--- src/rtl/tt_sweep_pkg.sv ---
// tt_sweep_pkg: shared state encoding and helpers for the truth-table sweep controller.
// Rev 1.0
`default_nettype none

package tt_sweep_pkg;

  typedef enum logic [1:0] {
    ST_IDLE   = 2'd0,
    ST_RUN    = 2'd1,
    ST_REPORT = 2'd2
  } state_e;

  localparam int MAX_TT_W = 64;

  function automatic int tt_width(input int n_in);
    return 1 << n_in;
  endfunction

  // Operand is zero-extended to the widest legal table; returns 0 when no bit is set.
  function automatic int lowest_set_index(input logic [MAX_TT_W-1:0] v);
    int res;
    res = 0;
    for (int i = MAX_TT_W - 1; i >= 0; i--) begin
      if (v[i]) res = i;
    end
    return res;
  endfunction

endpackage

`default_nettype wire

--- src/rtl/tt_sweep_ctrl_tt_settle_timer.sv ---
// tt_settle_timer: 4-bit loadable down-counter providing the per-pattern settle delay.
// Rev 1.0
`default_nettype none

module tt_settle_timer (
  input  logic       clk,
  input  logic       rst_n,
  input  logic       load,
  input  logic [3:0] load_val,
  input  logic       dec,
  output logic       zero
);

  logic [3:0] cnt_q;
  logic [3:0] cnt_d;

  always_comb begin
    cnt_d = cnt_q;
    if (load) begin
      cnt_d = load_val;
    end else if (dec && (cnt_q != 4'd0)) begin
      cnt_d = cnt_q - 4'd1;
    end
  end

  always_ff @(posedge clk or negedge rst_n) begin
    if (!rst_n) begin
      cnt_q <= 4'd0;
    end else begin
      cnt_q <= cnt_d;
    end
  end

  assign zero = (cnt_q == 4'd0);

endmodule

`default_nettype wire

--- src/rtl/tt_sweep_ctrl.sv ---
// tt_sweep_ctrl: drives every input pattern into a combinational netlist, captures its
// truth table and compares it against an expected table latched at start. Rev 1.0
`default_nettype none

module tt_sweep_ctrl
  import tt_sweep_pkg::*;
#(
  parameter  int N_IN   = 4,
  parameter  int SETTLE = 2,
  localparam int TT_W   = tt_width(N_IN)
) (
  input  logic            clk,
  input  logic            rst_n,
  input  logic            start,
  input  logic            abort,
  input  logic [TT_W-1:0] expected_tt,
  output logic [N_IN-1:0] dut_in,
  input  logic            dut_out,
  output logic            busy,
  output logic            done,
  output logic [TT_W-1:0] result_tt,
  output logic [TT_W-1:0] mismatch,
  output logic            pass,
  output logic [N_IN-1:0] first_fail
);

  localparam logic [3:0]      SETTLE_V = 4'(SETTLE);
  localparam logic [N_IN-1:0] IDX_LAST = {N_IN{1'b1}};

  state_e          state_q, state_d;
  logic [N_IN-1:0] idx_q, idx_d;
  logic [TT_W-1:0] cap_q, cap_d;
  logic [TT_W-1:0] exp_q, exp_d;
  logic [TT_W-1:0] result_q, result_d;
  logic [TT_W-1:0] mism_q, mism_d;
  logic            pass_q, pass_d;
  logic [N_IN-1:0] ff_q, ff_d;

  logic                tmr_load;
  logic                tmr_dec;
  logic                tmr_zero;
  logic [TT_W-1:0]     cap_sample;
  logic [TT_W-1:0]     mism_sample;
  logic [MAX_TT_W-1:0] mism_ext;

  tt_settle_timer u_timer (
    .clk      (clk),
    .rst_n    (rst_n),
    .load     (tmr_load),
    .load_val (SETTLE_V),
    .dec      (tmr_dec),
    .zero     (tmr_zero)
  );

  // Capture as it will look once the current sample lands, so the final
  // compare can be registered on the same edge that enters REPORT.
  always_comb begin
    cap_sample        = cap_q;
    cap_sample[idx_q] = dut_out;
    mism_sample       = cap_sample ^ exp_q;
    mism_ext          = '0;
    mism_ext[TT_W-1:0] = mism_sample;
  end

  always_comb begin
    state_d  = state_q;
    idx_d    = idx_q;
    cap_d    = cap_q;
    exp_d    = exp_q;
    result_d = result_q;
    mism_d   = mism_q;
    pass_d   = pass_q;
    ff_d     = ff_q;
    tmr_load = 1'b0;
    tmr_dec  = 1'b0;

    case (state_q)
      ST_IDLE: begin
        if (start && !abort) begin
          state_d  = ST_RUN;
          exp_d    = expected_tt;
          idx_d    = '0;
          cap_d    = '0;
          tmr_load = 1'b1;
        end
      end
      ST_RUN: begin
        if (abort) begin
          state_d = ST_IDLE;
        end else if (!tmr_zero) begin
          tmr_dec = 1'b1;
        end else begin
          cap_d = cap_sample;
          if (idx_q == IDX_LAST) begin
            state_d  = ST_REPORT;
            result_d = cap_sample;
            mism_d   = mism_sample;
            pass_d   = (mism_sample == '0);
            ff_d     = N_IN'(lowest_set_index(mism_ext));
          end else begin
            idx_d    = idx_q + 1'b1;
            tmr_load = 1'b1;
          end
        end
      end
      ST_REPORT: begin
        state_d = ST_IDLE;
      end
      default: begin
        state_d = ST_IDLE;
      end
    endcase
  end

  always_ff @(posedge clk or negedge rst_n) begin
    if (!rst_n) begin
      state_q  <= ST_IDLE;
      idx_q    <= '0;
      cap_q    <= '0;
      exp_q    <= '0;
      result_q <= '0;
      mism_q   <= '0;
      pass_q   <= 1'b0;
      ff_q     <= '0;
    end else begin
      state_q  <= state_d;
      idx_q    <= idx_d;
      cap_q    <= cap_d;
      exp_q    <= exp_d;
      result_q <= result_d;
      mism_q   <= mism_d;
      pass_q   <= pass_d;
      ff_q     <= ff_d;
    end
  end

  assign busy       = (state_q == ST_RUN);
  assign done       = (state_q == ST_REPORT);
  assign dut_in     = busy ? idx_q : '0;
  assign result_tt  = result_q;
  assign mismatch   = mism_q;
  assign pass       = pass_q;
  assign first_fail = ff_q;

endmodule

`default_nettype wire
--- config.mk ---
export PLATFORM = ihp-sg13g2
export DESIGN_NAME = tt_sweep_ctrl
export DESIGN_NICKNAME = d
export VERILOG_FILES = /design/src/rtl/tt_sweep_pkg.sv /design/src/rtl/tt_sweep_ctrl_tt_settle_timer.sv /design/src/rtl/tt_sweep_ctrl.sv
export SDC_FILE = /design/constraint.sdc
export NUM_CORES = 1
export LEC_CHECK = 0
export BUFFER_PORTS_ARGS = -buffer_cell sg13g2_buf_4
export CELL_PAD_IN_SITES_DETAIL_PLACEMENT = 2
export CELL_PAD_IN_SITES_GLOBAL_PLACEMENT = 2
export CORE_UTILIZATION = 39
export CTS_BUF_LIST = sg13g2_buf_4 sg13g2_buf_8 sg13g2_buf_16
export DETAILED_ROUTE_END_ITERATION = 8
export PLACE_DENSITY_LB_ADDON = 0.1
export SKIP_CTS_REPAIR_TIMING = 1
export SYNTH_ARGS = -nofsm -noshare
export SYNTH_HDL_FRONTEND = slang
export SYNTH_SLANG_ARGS = --single-unit
export TNS_END_PERCENT = 1
--- constraint.sdc ---
create_clock -name clk -period 1.75 [get_ports clk]
set_input_delay 0.0875 -clock clk [delete_from_list [all_inputs] [get_ports clk]]
set_output_delay 0.0875 -clock clk [all_outputs]
set_load 0.02 [all_outputs]
==> insert_results.sql, run 1 <==
INSERT INTO impl_metrics (metric_group, metric, value, unit) VALUES
('timing', 'maxClockFrequency', '623', 'MHz'),
('cts', 'cts_tree', 'done', ''),
('worst_setup_path', 'r2r_start', 'idx_q[1]$_DFFE_PN0P_', ''),
('die', 'tapcell.inserted', '0', ''),
('timing', 'worst_skew', '0.00323', 'ns'),
('worst_setup_path', 'worstSetupEndpointType', 'register', ''),
('run_status', 'violated_checks', 'fanout limit', ''),
('global_route', 'grt_pass1_vias', '3692', ''),
('routing', 'routed.top_layer', 'Metal4', ''),
('worst_setup_path', 'worst_path_largest_cell_delay', '0.24', 'ns'),
('global_route', 'maximum_number_of_pins_on_one_net_before_global_route_repair', '17', ''),
('worst_setup_path', 'r2r-end', 'first_fail[0]$_DFFE_PN0P_', ''),
('routing', 'routed-via-count', '3363', ''),
('timing', 'grt_setup_unrepaired', 'no', ''),
('cts', 'cts_inserted_buffers', '17', ''),
('worst_setup_path', 'required', '2.07', 'ns'),
('timing', 'max_slew.worst_pin.slew', '0.329', 'ns'),
('routing', 'length_of_routed_metal3_wiring', '7380', 'um'),
('power', 'peakVddDrop', '5.35', 'mV'),
('global_route', 'initial_antenna_violation_count', '0', ''),
('die', 'die_area', '0.0295', 'mm2'),
('global_route', 'grt_usage', '8.14', '%'),
('synth', 'synthCells', '398', ''),
('worst_setup_path', 'crit_arrival', '1.92', 'ns'),
('worst_setup_path', 'crit_cells', '9', ''),
('die', 'die_width', '172', 'um'),
('routing', 'routedLengthmetal2', '10100', 'um'),
('place', 'io_buffer_count', '63', ''),
('routing', 'ant_nets', '0', ''),
('timing', 'hold_viol_final', '0', ''),
('timing', 'layout_worst_path_cycle_share', '91.7', '%'),
('cts', 'clk_root_buffer_cell', 'sg13g2_buf_4', ''),
('power', 'sw_frac_of_total', '18.8', '%'),
('timing', 'drv_fanout', '1', ''),
('worst_setup_path', 'crit_type', 'register to register', ''),
('synth', 'syn-mean-instance-area', '18.3', 'um2'),
('cells_and_area', 'fin_cells', '537', ''),
('die', 'core.rowCount', '35', ''),
('cts', 'max_clock_buf_depth', '2', ''),
('routing', 'drt-initial-drc-count', '109', ''),
('min_path', 'min_delay_path_depth', '6', ''),
('power', 'power_leakage', '599', 'nW'),
('worst_setup_path', 'worstPathCellList', 'buf_1, nor2b_2, nand2_2, mux2_1, xor2_1, buf_1, nand2b_1, nand3_1, o21ai_1', ''),
('synth', 'top_ff_cell_synth', 'sg13g2_dfrbpq_1', ''),
('cells_and_area', 'design.final.nets', '559', ''),
('die', 'floorplan.core_area', '0.0180', 'mm2'),
('worst_setup_path', 'crit_path_max_fanout', '7', ''),
('global_route', 'wire_length_of_the_first_global_routing_pass', '26600', 'um'),
('cts', 'htree_levels', '4', ''),
('flow_run', 'max-cap-violations', '0', ''),
('synth', 'mappedNetlistArea', '0.00730', 'mm2'),
('power', 'p_per_area', '545', 'mW/mm2'),
('routing', 'vias_per_cell', '6.26', ''),
('synth', 'synth.yosys.seq_area_share', '53.0', '%'),
('synth', 'yosys.cell_types.count', '33', ''),
('worst_setup_path', 'worst-r2r-cell-count', '9', ''),
('global_route', 'grt-ovfl-total', '0', ''),
('place', 'global_placer_s_final_weighted_congestion', '0.471', ''),
('place', 'dpl.hpwl', '13200', 'um'),
('synth', 'synth_nets', '419', ''),
('worst_setup_path', 'timing.critical_path.buf_inv', '2', ''),
('timing', 'report.final.slew_viol_count', '0', ''),
('run_status', 'status', 'complete, but fails checks', ''),
('worst_setup_path', 'r2r_slack', '0.14', 'ns'),
('worst_setup_path', 'cpMaxStageDelayCell', 'sg13g2_dfrbpq_1', ''),
('synth', 'yosys_warnings', '1', ''),
('cells_and_area', 'n_antenna_cell', '0', ''),
('power', 'share_clk_of_total_power', '38.6', '%'),
('cts', 'numClockSinks', '79', ''),
('timing', 'relSlewSlack', '86.9', '%'),
('cts', 'worst_setup_hold_path_clk_slew', '0.04', 'ns');
==> final cells by class <==
class | instances | area [um2] | area share [%]
Sequential cell | 79 | 3870 | 40.6
Multi-Input combinational cell | 286 | 3140 | 32.9
Timing Repair Buffer | 141 | 1700 | 17.8
Clock buffer | 17 | 740 | 7.77
Inverter | 13 | 70.8 | 0.743
Clock inverter | 1 | 5.44 | 0.0571
==> worst min-delay path: stages <==
cell            delay, ns
sg13g2_buf_4         0.07
sg13g2_inv_1         0.04
sg13g2_nand2_1       0.08
sg13g2_nor3_1        0.07
sg13g2_a21oi_1       0.05
sg13g2_nor2_1        0.03
==> layer usage <==
metal / vias to the layer above / global-route usage [%]
Metal4: 0 / 0.139
Metal1: 1725 / -
Metal2: 1610 / 20.8
Metal3: 28 / 12.5
Metal5: - / 0
==> power groups by stage <==
| stage | logic (mW) | clock network [mW] | registers (mW) |
|---|---|---|---|
| after global placement | 0.499 | 0 | 2.66 |
| final | 0.550 | 2.00 | 2.64 |
| after CTS | 0.516 | 2.03 | 2.64 |
| after detailed placement | 0.508 | 0 | 2.66 |
| after global routing | 0.609 | 2.11 | 2.65 |
| after floorplan | 0.351 | 0 | 2.63 |
==> kinds of logic after synthesis <==
| family | after synthesis | synth area share, % |
|---|---|---|
| buf+inv | 33 | 4.05 |
| xor+xnor | 15 | 2.98 |
| mux | 46 | 11.4 |
| compound gates | 76 | 10.0 |
| simple gates | 149 | 18.5 |
| flops | 79 | 53.0 |
==> registers in the layout, summed over array words and instances (netlist names) <==
register,flops
pass,1
u_timer.cnt_q,4
exp_q,16
state_q,2
cap_q,16
result_tt,16
idx_q,4
mismatch,16
first_fail,4
==> worst max path at each step <==
stage                         start                        end  slack, ns
5_1_grt        idx_q[1]$_DFFE_PN0P_           pass$_DFFE_PN0P_      0.004
4_1_cts        idx_q[0]$_DFFE_PN0P_           pass$_DFFE_PN0P_       0.07
3_3_place_gp   idx_q[0]$_DFFE_PN0P_  first_fail[3]$_DFFE_PN0P_        0.1
2_1_floorplan  idx_q[2]$_DFFE_PN0P_  first_fail[3]$_DFFE_PN0P_       0.45
3_5_place_dp   idx_q[0]$_DFFE_PN0P_           pass$_DFFE_PN0P_        0.1
6_report       idx_q[1]$_DFFE_PN0P_  first_fail[0]$_DFFE_PN0P_       0.14
==> metrics by stage <==
step / util, % / cell area [um2] / hold WS, ns / setup WS (ns) / power, mW
6_report: 52.8 / 9530 / 0.00485 / 0.145 / 5.19
5_1_grt: 52.8 / 9530 / 0.0129 / 0.00371 / 5.37
3_3_place_gp: 46.8 / 8440 / 0.277 / 0.0972 / 3.16
4_1_cts: 50.9 / 9180 / -0.201 / 0.0743 / 5.19
3_5_place_dp: 46.8 / 8440 / 0.277 / 0.0962 / 3.17
2_1_floorplan: - / 7300 / 0.185 / 0.446 / 2.98
==> cells in the final DEF, fill, tap and decap left out, types with 7 or more instances in the layout <==
cell | Yosys | layout
sg13g2_a21oi_1 | 8 | 8
sg13g2_a22oi_1 | 7 | 7
sg13g2_and2_1 | 17 | 16
sg13g2_buf_1 | 8 | 53
sg13g2_buf_16 | 0 | 16
sg13g2_buf_4 | 0 | 64
sg13g2_dfrbpq_1 | 79 | 78
sg13g2_dlygate4sd3_1 | 0 | 20
sg13g2_inv_1 | 13 | 14
sg13g2_mux2_1 | 46 | 46
sg13g2_nand2_1 | 46 | 46
sg13g2_nand2b_1 | 15 | 15
sg13g2_nand3_1 | 11 | 11
sg13g2_nor2_1 | 12 | 12
sg13g2_nor2b_1 | 7 | 7
sg13g2_nor3_1 | 10 | 10
sg13g2_o21ai_1 | 54 | 54
sg13g2_xor2_1 | 10 | 10
==> synth_stat cells (all sizes together), types with 5 or more instances <==
library cell / count / share of area [%]
dfrbpq: 79 / 53
o21ai: 54 / 6.7
nand2: 48 / 4.9
mux2: 46 / 11
buf: 20 / 3.1
and2: 17 / 2.1
nand2b: 15 / 1.9
inv: 13 / 0.97
nor2: 13 / 1.3
nor2b: 12 / 1.7
nand3: 11 / 1.4
nor3: 10 / 1.2
xor2: 10 / 2.0
a21oi: 9 / 1.2
a22oi: 7 / 1.0
nor4: 6 / 1.0
xnor2: 5 / 0.99
(Power assumes the default switching activity.)
==> run 2, diff against run 1 <==
Settings changed: RECOVER_POWER set to 100.
==> run 2 against run 1 <==
The flow still finishes with violations (fanout limit). Wire length shrank 0.17%. Worst hold slack lost 0.0026 ns. Sequential cell count is the same. Via count is essentially flat. Critical path type unchanged.
==> insert_results.sql, run 2 (same netlist as run 1, synthesis figures left out) <==
INSERT INTO impl_metrics (metric_group, metric, value, unit) VALUES
('cts', 'cts_inserted_buffers', '17', ''),
('timing', 'finalSetupTns', '0', 'ns'),
('global_route', 'grt-ovfl-total', '0', ''),
('timing', 'fin_crit', '1.62', 'ns'),
('power', 'share_clk_of_total_power', '38.6', '%'),
('die', 'ios', '64', ''),
('cts', 'clk_root_buffer_cell', 'sg13g2_buf_4', ''),
('flow_run', 'max-cap-violations', '0', ''),
('die', 'core.rowCount', '35', ''),
('die', 'floorplan.core_area', '0.0180', 'mm2'),
('worst_setup_path', 'timing.critical_path.from_type', 'register', ''),
('min_path', 'timing.hold.worst.class', 'primary input to register', ''),
('timing', 'drv_fanout', '1', ''),
('power', 'power_leakage', '606', 'nW'),
('timing', 'hold_viol_final', '0', ''),
('global_route', 'maximum_number_of_pins_on_one_net_before_global_route_repair', '17', ''),
('cts', 'htree_levels', '4', ''),
('cells_and_area', 'n_antenna_cell', '0', ''),
('power', 'peakVddDrop', '6.03', 'mV'),
('place', 'dpl_cell_area', '0.00844', 'mm2'),
('global_route', 'grt_usage', '8.14', '%'),
('global_route', 'grt_pass1_vias', '3692', ''),
('routing', 'wire_per_inst', '33.0', 'um'),
('worst_setup_path', 'crit_path_max_fanout', '7', ''),
('power', 'combinationalPowerShare', '10.5', '%'),
('cts', 'clock_latency', '0.46', 'ns'),
('timing', 'maxClockFrequency', '616', 'MHz'),
('global_route', 'initial_antenna_violation_count', '0', ''),
('cells_and_area', 'synthToLayoutAreaGrowth', '25.8', '%'),
('place', 'dpl.hpwl', '13200', 'um'),
('routing', 'routed-via-count', '3365', ''),
('timing', 'grt_setup_unrepaired', 'no', ''),
('routing', 'drc', '0', ''),
('die', 'tapcell.inserted', '0', ''),
('routing', 'vias_per_cell', '6.27', ''),
('cts', 'cts_tree', 'done', ''),
('place', 'io_buffer_count', '63', ''),
('global_route', 'wire_length_of_the_first_global_routing_pass', '26600', 'um'),
('cts', 'max_clock_buf_depth', '2', ''),
('worst_setup_path', 'crit_type', 'register to register', ''),
('power', 'power.switching', '0.974', 'mW'),
('timing', 'timing.final.setup_violations', '0', ''),
('cells_and_area', 'mostFrequentLayoutCell', 'sg13g2_buf_1', ''),
('timing', 'report.final.slew_viol_count', '0', ''),
('timing', 'layout_worst_path_cycle_share', '92.7', '%'),
('die', 'effective_utilization_at_floorplan', '40.5', '%'),
('worst_setup_path', 'required', '2.06', 'ns'),
('die', 'die_area', '0.0295', 'mm2'),
('timing', 'max_slew.worst_pin.slew', '0.330', 'ns'),
('cells_and_area', 'layout_common_cells', 'sg13g2_buf_1 (99), sg13g2_dfrbpq_1 (78), sg13g2_o21ai_1 (54)', ''),
('routing', 'drt_pass1_iterations', '4', ''),
('worst_setup_path', 'worstSetupEndpointType', 'register', ''),
('cts', 'numClockSinks', '79', ''),
('power', 'reg_power_share', '50.9', '%'),
('place', 'global_placer_s_final_weighted_congestion', '0.471', ''),
('timing', 'relSlewSlack', '86.8', '%'),
('worst_setup_path', 'crit_arrival', '1.94', 'ns'),
('power', 'sw_frac_of_total', '18.8', '%'),
('die', 'die_width', '172', 'um'),
('power', 'internal-power', '4.21', 'mW'),
('die', 'die_height', '172', 'um'),
('power', 'p_per_area', '564', 'mW/mm2'),
('timing', 'worst_skew', '0.00390', 'ns'),
('run_status', 'violated_checks', 'fanout limit', ''),
('routing', 'postRouteWirelength', '17700', 'um'),
('routing', 'ant_nets', '0', ''),
('cts', 'worst_setup_hold_path_clk_slew', '0.04', 'ns'),
('cells_and_area', 'final_cell_area', '0.00919', 'mm2'),
('cells_and_area', 'design.final.nets', '559', ''),
('routing', 'drt-initial-drc-count', '120', ''),
('cells_and_area', 'fraction_of_final_layout_cells_sized_beyond_drive_strength_1', '9.31', '%'),
('run_status', 'status', 'complete, but fails checks', '');
run 2: cell count changes in the layout (fill, tap and decap cells not counted):
cell / previous run / this run
sg13g2_buf_1: 53 / 99
sg13g2_buf_4: 64 / 20
sg13g2_buf_2: 3 / 2
sg13g2_buf_8: 2 / 1
sg13g2_nor2b_1: 7 / 8
sg13g2_nor2b_2: 5 / 4
run 2: layer usage:
layer	routed length (um)	vias to the layer above	GRT usage, %	part of all wire (%)
Metal3	7330	40	12.5	41
Metal1	-	1724	-	-
Metal5	0	-	0	0
Metal2	10100	1601	20.8	57
Metal4	287	0	0.139	1.6
run 2: final cells by class:
type | instances | area, um2
clock buffer | 17 | 740
clock inverter | 1 | 5.44
fill | 1091 | 8850
inverter | 13 | 70.8
multi-input combinational | 286 | 3140
sequential | 79 | 3870
timing repair buffer | 141 | 1360
run 2: worst paths after layout:
kind / to / slack, ns / start / cells after the start
setup / recovery: first_fail[0]$_DFFE_PN0P_ / 0.13 / idx_q[1]$_DFFE_PN0P_ / 9
hold / removal: u_timer.cnt_q[0]$_DFFE_PN0P_ / 0.002 / abort / 6
setup reg to reg: first_fail[0]$_DFFE_PN0P_ / 0.13 / idx_q[1]$_DFFE_PN0P_ / 9
hold reg to reg: u_timer.cnt_q[3]$_DFFE_PN0P_ / 0.29 / u_timer.cnt_q[3]$_DFFE_PN0P_ / 1
max in group asynchronous: idx_q[3]$_DFFE_PN0P_ / 0.72 / rst_n / 5
min in group asynchronous: mismatch[6]$_DFFE_PN0P_ / 0.33 / rst_n / 2
run 2: worst max-delay path, cell delays in order, from the launching register on:
cell and delay (ns):
sg13g2_dfrbpq_1 0.24, sg13g2_buf_1 0.13, sg13g2_nor2b_2 0.15, sg13g2_nand2_2 0.08, sg13g2_mux2_1 0.19, sg13g2_xor2_1 0.16, sg13g2_buf_1 0.17, sg13g2_nand2b_1 0.11
sg13g2_nand3_1 0.10, sg13g2_o21ai_1 0.15
run 2: power groups by stage:
stage                     clock (mW)  combinational, mW  sequential, mW
after detailed placement           0              0.508            2.66
after global routing            2.11              0.603            2.65
final                           2.00              0.546            2.64
after global placement             0              0.499            2.66
after floorplan                    0              0.351            2.63
after CTS                       2.03              0.516            2.64
run 2: metrics by stage:
stage | total power, mW | worst slack, ns | util, % | instances | hold slack [ns]
detailed placement | 3.17 | 0.0962 | 46.8 | 497 | 0.277
global route | 5.37 | 0.00371 | 50.9 | 537 | 0.0129
global placement | 3.16 | 0.0972 | 46.8 | 497 | 0.277
finish | 5.19 | 0.127 | 50.9 | 537 | 0.00226
CTS | 5.19 | 0.0743 | 50.9 | 515 | -0.201
floorplan | 2.98 | 0.446 | - | 398 | 0.185
==> run 3, diff against run 2 <==
Settings changed: CORE_ASPECT_RATIO set to 1.5.
==> run 3 against run 2 <==
Register-to-register slack gained 0.06 ns. Worst hold slack improved by 0.0053 ns. Sequential share of layout area is 0.36 points higher. Critical endpoint is now pass$_DFFE_PN0P_. The flow still finishes with violations (fanout limit). Final area shrank 0.85%.
==> insert_results.sql, run 3 (same netlist as run 1, synthesis figures left out) <==
INSERT INTO impl_metrics (metric_group, metric, value, unit) VALUES
('run_status', 'status', 'complete, but fails checks', ''),
('run_status', 'violated_checks', 'fanout limit', ''),
('routing', 'routedLengthmetal2', '10200', 'um'),
('global_route', 'grt_pass1_vias', '3626', ''),
('routing', 'postRouteWirelength', '17300', 'um'),
('power', 'internal-power', '4.18', 'mW'),
('die', 'ios', '64', ''),
('power', 'share_clk_of_total_power', '38.0', '%'),
('global_route', 'groute.layer.metal4.usage', '0.167', '%'),
('cells_and_area', 'fraction_of_final_layout_cells_sized_beyond_drive_strength_1', '9.51', '%'),
('timing', 'hold_viol_final', '0', ''),
('global_route', 'grt_usage', '8.01', '%'),
('routing', 'drc', '0', ''),
('place', 'dpl_cell_area', '0.00839', 'mm2'),
('timing', 'grt_setup_unrepaired', 'no', ''),
('min_path', 'min_delay_path_depth', '3', ''),
('min_path', 'timing.hold.worst.class', 'primary input to register', ''),
('global_route', 'grt-ovfl-total', '0', ''),
('cells_and_area', 'design.final.nets', '548', ''),
('power', 'combinationalPowerShare', '10.3', '%'),
('min_path', 'source_of_the_worst_hold_timing_path', 'start', ''),
('die', 'tapcell.inserted', '0', ''),
('die', 'floorplan.core_area', '0.0181', 'mm2'),
('routing', 'length_of_routed_metal3_wiring', '6770', 'um'),
('power', 'peakVddDrop', '13.8', 'mV'),
('flow_run', 'max-cap-violations', '0', ''),
('worst_setup_path', 'r2r-end', 'pass$_DFFE_PN0P_', ''),
('routing', 'drt-initial-drc-count', '187', ''),
('global_route', 'global_route.usage.metal3', '11.1', '%'),
('power', 'sw_frac_of_total', '18.3', '%'),
('power', 'p_per_area', '562', 'mW/mm2'),
('worst_setup_path', 'worst-r2r-cell-count', '7', ''),
('cts', 'max_clock_buf_depth', '2', ''),
('worst_setup_path', 'critical-path-top-delay-family', 'simple AND/OR/NAND/NOR gates', ''),
('die', 'die_width', '147', 'um'),
('worst_setup_path', 'worstSetupEndpointType', 'register', ''),
('timing', 'drv_fanout', '1', ''),
('worst_setup_path', 'worstPathCellList', 'nor2b_2, nand2_1, mux2_1, xnor2_1, nor2b_1, nand3b_1, o21ai_1', ''),
('cts', 'htree_levels', '4', ''),
('routing', 'drt_pass1_iterations', '4', ''),
('power', 'power.switching', '0.937', 'mW'),
('worst_setup_path', 'timing.critical_path.from_type', 'register', ''),
('cells_and_area', 'mostFrequentLayoutCell', 'sg13g2_buf_1', ''),
('cts', 'worst_setup_hold_path_clk_slew', '0.03', 'ns'),
('worst_setup_path', 'r2r_start', 'idx_q[1]$_DFFE_PN0P_', ''),
('worst_setup_path', 'required', '1.92', 'ns'),
('global_route', 'initial_antenna_violation_count', '0', ''),
('place', 'global_placer_s_final_weighted_congestion', '0.481', ''),
('die', 'core.rowCount', '43', ''),
('timing', 'maxClockFrequency', '639', 'MHz'),
('worst_setup_path', 'crit_type', 'register to register', ''),
('cells_and_area', 'synthToLayoutAreaGrowth', '24.7', '%'),
('worst_setup_path', 'worst_path_largest_cell_delay', '0.25', 'ns'),
('routing', 'metal4_routed_wl', '304', 'um'),
('global_route', 'grt-busiest-layer', 'Metal2', ''),
('worst_setup_path', 'r2r_slack', '0.18', 'ns'),
('timing', 'max_slew.worst_pin.slew', '0.350', 'ns'),
('die', 'effective_utilization_at_floorplan', '40.3', '%'),
('power', 'reg_power_share', '51.7', '%'),
('cells_and_area', 'layout_common_cells', 'sg13g2_buf_1 (90), sg13g2_dfrbpq_1 (78), sg13g2_o21ai_1 (54)', ''),
('cts', 'numClockSinks', '79', ''),
('cells_and_area', 'nFillCells', '1138', ''),
('place', 'io_buffer_count', '63', ''),
('power', 'fin_total_pwr', '5.12', 'mW'),
('place', 'dpl.hpwl', '13300', 'um'),
('worst_setup_path', 'crit_arrival', '1.73', 'ns'),
('routing', 'wire_per_inst', '32.9', 'um'),
('routing', 'routed-via-count', '3341', ''),
('routing', 'vias_per_cell', '6.35', ''),
('global_route', 'wire_length_of_the_first_global_routing_pass', '26400', 'um'),
('die', 'die_area', '0.0297', 'mm2'),
('timing', 'timing.final.setup_violations', '0', ''),
('timing', 'layout_worst_path_cycle_share', '89.5', '%'),
('worst_setup_path', 'crit_path_max_fanout', '7', ''),
('timing', 'worst_skew', '0.0240', 'ns'),
('timing', 'holdWs', '0.00757', 'ns'),
('routing', 'ant_nets', '0', ''),
('min_path', 'whs_endpoint', 'state_q[0]$_DFFE_PN0P_', ''),
('global_route', 'maximum_number_of_pins_on_one_net_before_global_route_repair', '17', ''),
('timing', 'report.final.slew_viol_count', '0', ''),
('cells_and_area', 'final_cell_area', '0.00911', 'mm2'),
('worst_setup_path', 'cpMaxStageDelayCell', 'sg13g2_dfrbpq_1', ''),
('timing', 'finalSetupTns', '0', 'ns'),
('die', 'die_height', '203', 'um'),
('timing', 'fin_crit', '1.57', 'ns'),
('global_route', 'grt_use_metal2', '22.0', '%'),
('timing', 'relSlewSlack', '86.0', '%'),
('power', 'power_leakage', '610', 'nW'),
('cts', 'clock_latency', '0.31', 'ns'),
('cts', 'clk_root_buffer_cell', 'sg13g2_buf_8', ''),
('cts', 'cts_inserted_buffers', '17', ''),
('cts', 'cts_tree', 'done', ''),
('worst_setup_path', 'timing.critical_path.buf_inv', '0', ''),
('cells_and_area', 'n_antenna_cell', '0', '');
-- run 3: area by class of cell --
| cell class | count | area, um2 | area share, % |
|---|---|---|---|
| flip-flops and latches | 79 | 3870 | 42.5 |
| clock buffers | 17 | 749 | 8.23 |
| inverters | 13 | 70.8 | 0.777 |
| clock inverters | 1 | 5.44 | 0.0598 |
| multi-input cells | 286 | 3130 | 34.4 |
| repair buffers | 130 | 1280 | 14.0 |
-- run 3: through the flow --
| step | setup slack, ns | std cells | util, % |
|---|---|---|---|
| after global routing | 0.0442 | 526 | 50.3 |
| final | 0.184 | 526 | 50.3 |
| after floorplan | 0.446 | 398 | - |
| after CTS | 0.0850 | 508 | 50.5 |
| after global placement | 0.126 | 490 | 46.4 |
| after detailed placement | 0.116 | 490 | 46.4 |
-- run 3: worst max path at each step --
| stage | startpoint | endpoint | cells after the start |
|---|---|---|---|
| finish | idx_q[1]$_DFFE_PN0P_ | pass$_DFFE_PN0P_ | 7 |
| global route | idx_q[1]$_DFFE_PN0P_ | pass$_DFFE_PN0P_ | 7 |
| CTS | idx_q[0]$_DFFE_PN0P_ | first_fail[0]$_DFFE_PN0P_ | 8 |
| detailed placement | idx_q[0]$_DFFE_PN0P_ | first_fail[0]$_DFFE_PN0P_ | 8 |
| global placement | idx_q[0]$_DFFE_PN0P_ | first_fail[0]$_DFFE_PN0P_ | 8 |
| floorplan | idx_q[2]$_DFFE_PN0P_ | first_fail[3]$_DFFE_PN0P_ | 8 |
-- run 3: layer usage --
layer	part of all wire, %	vias to the layer above
Metal1	-	1700
Metal2	59	1595
Metal3	39	44
Metal4	1.8	2
Metal5	0.11	-
-- run 3: worst register-to-register path: cells and delay by family, from the launching register on --
kind / cells / stage delay (ns)
xor+xnor: 1 / 0.18
compound gates: 1 / 0.12
mux: 1 / 0.20
flops: 1 / 0.25
simple gates: 4 / 0.69
-- run 3: power by group through the flow --
stage          clock (mW)  combinational [mW]  sequential, mW
2_1_floorplan           0               0.351            2.63
3_3_place_gp            0               0.488            2.66
3_5_place_dp            0               0.503            2.66
4_1_cts              1.98               0.507            2.65
5_1_grt              2.07               0.586            2.65
6_report             1.95               0.525            2.65
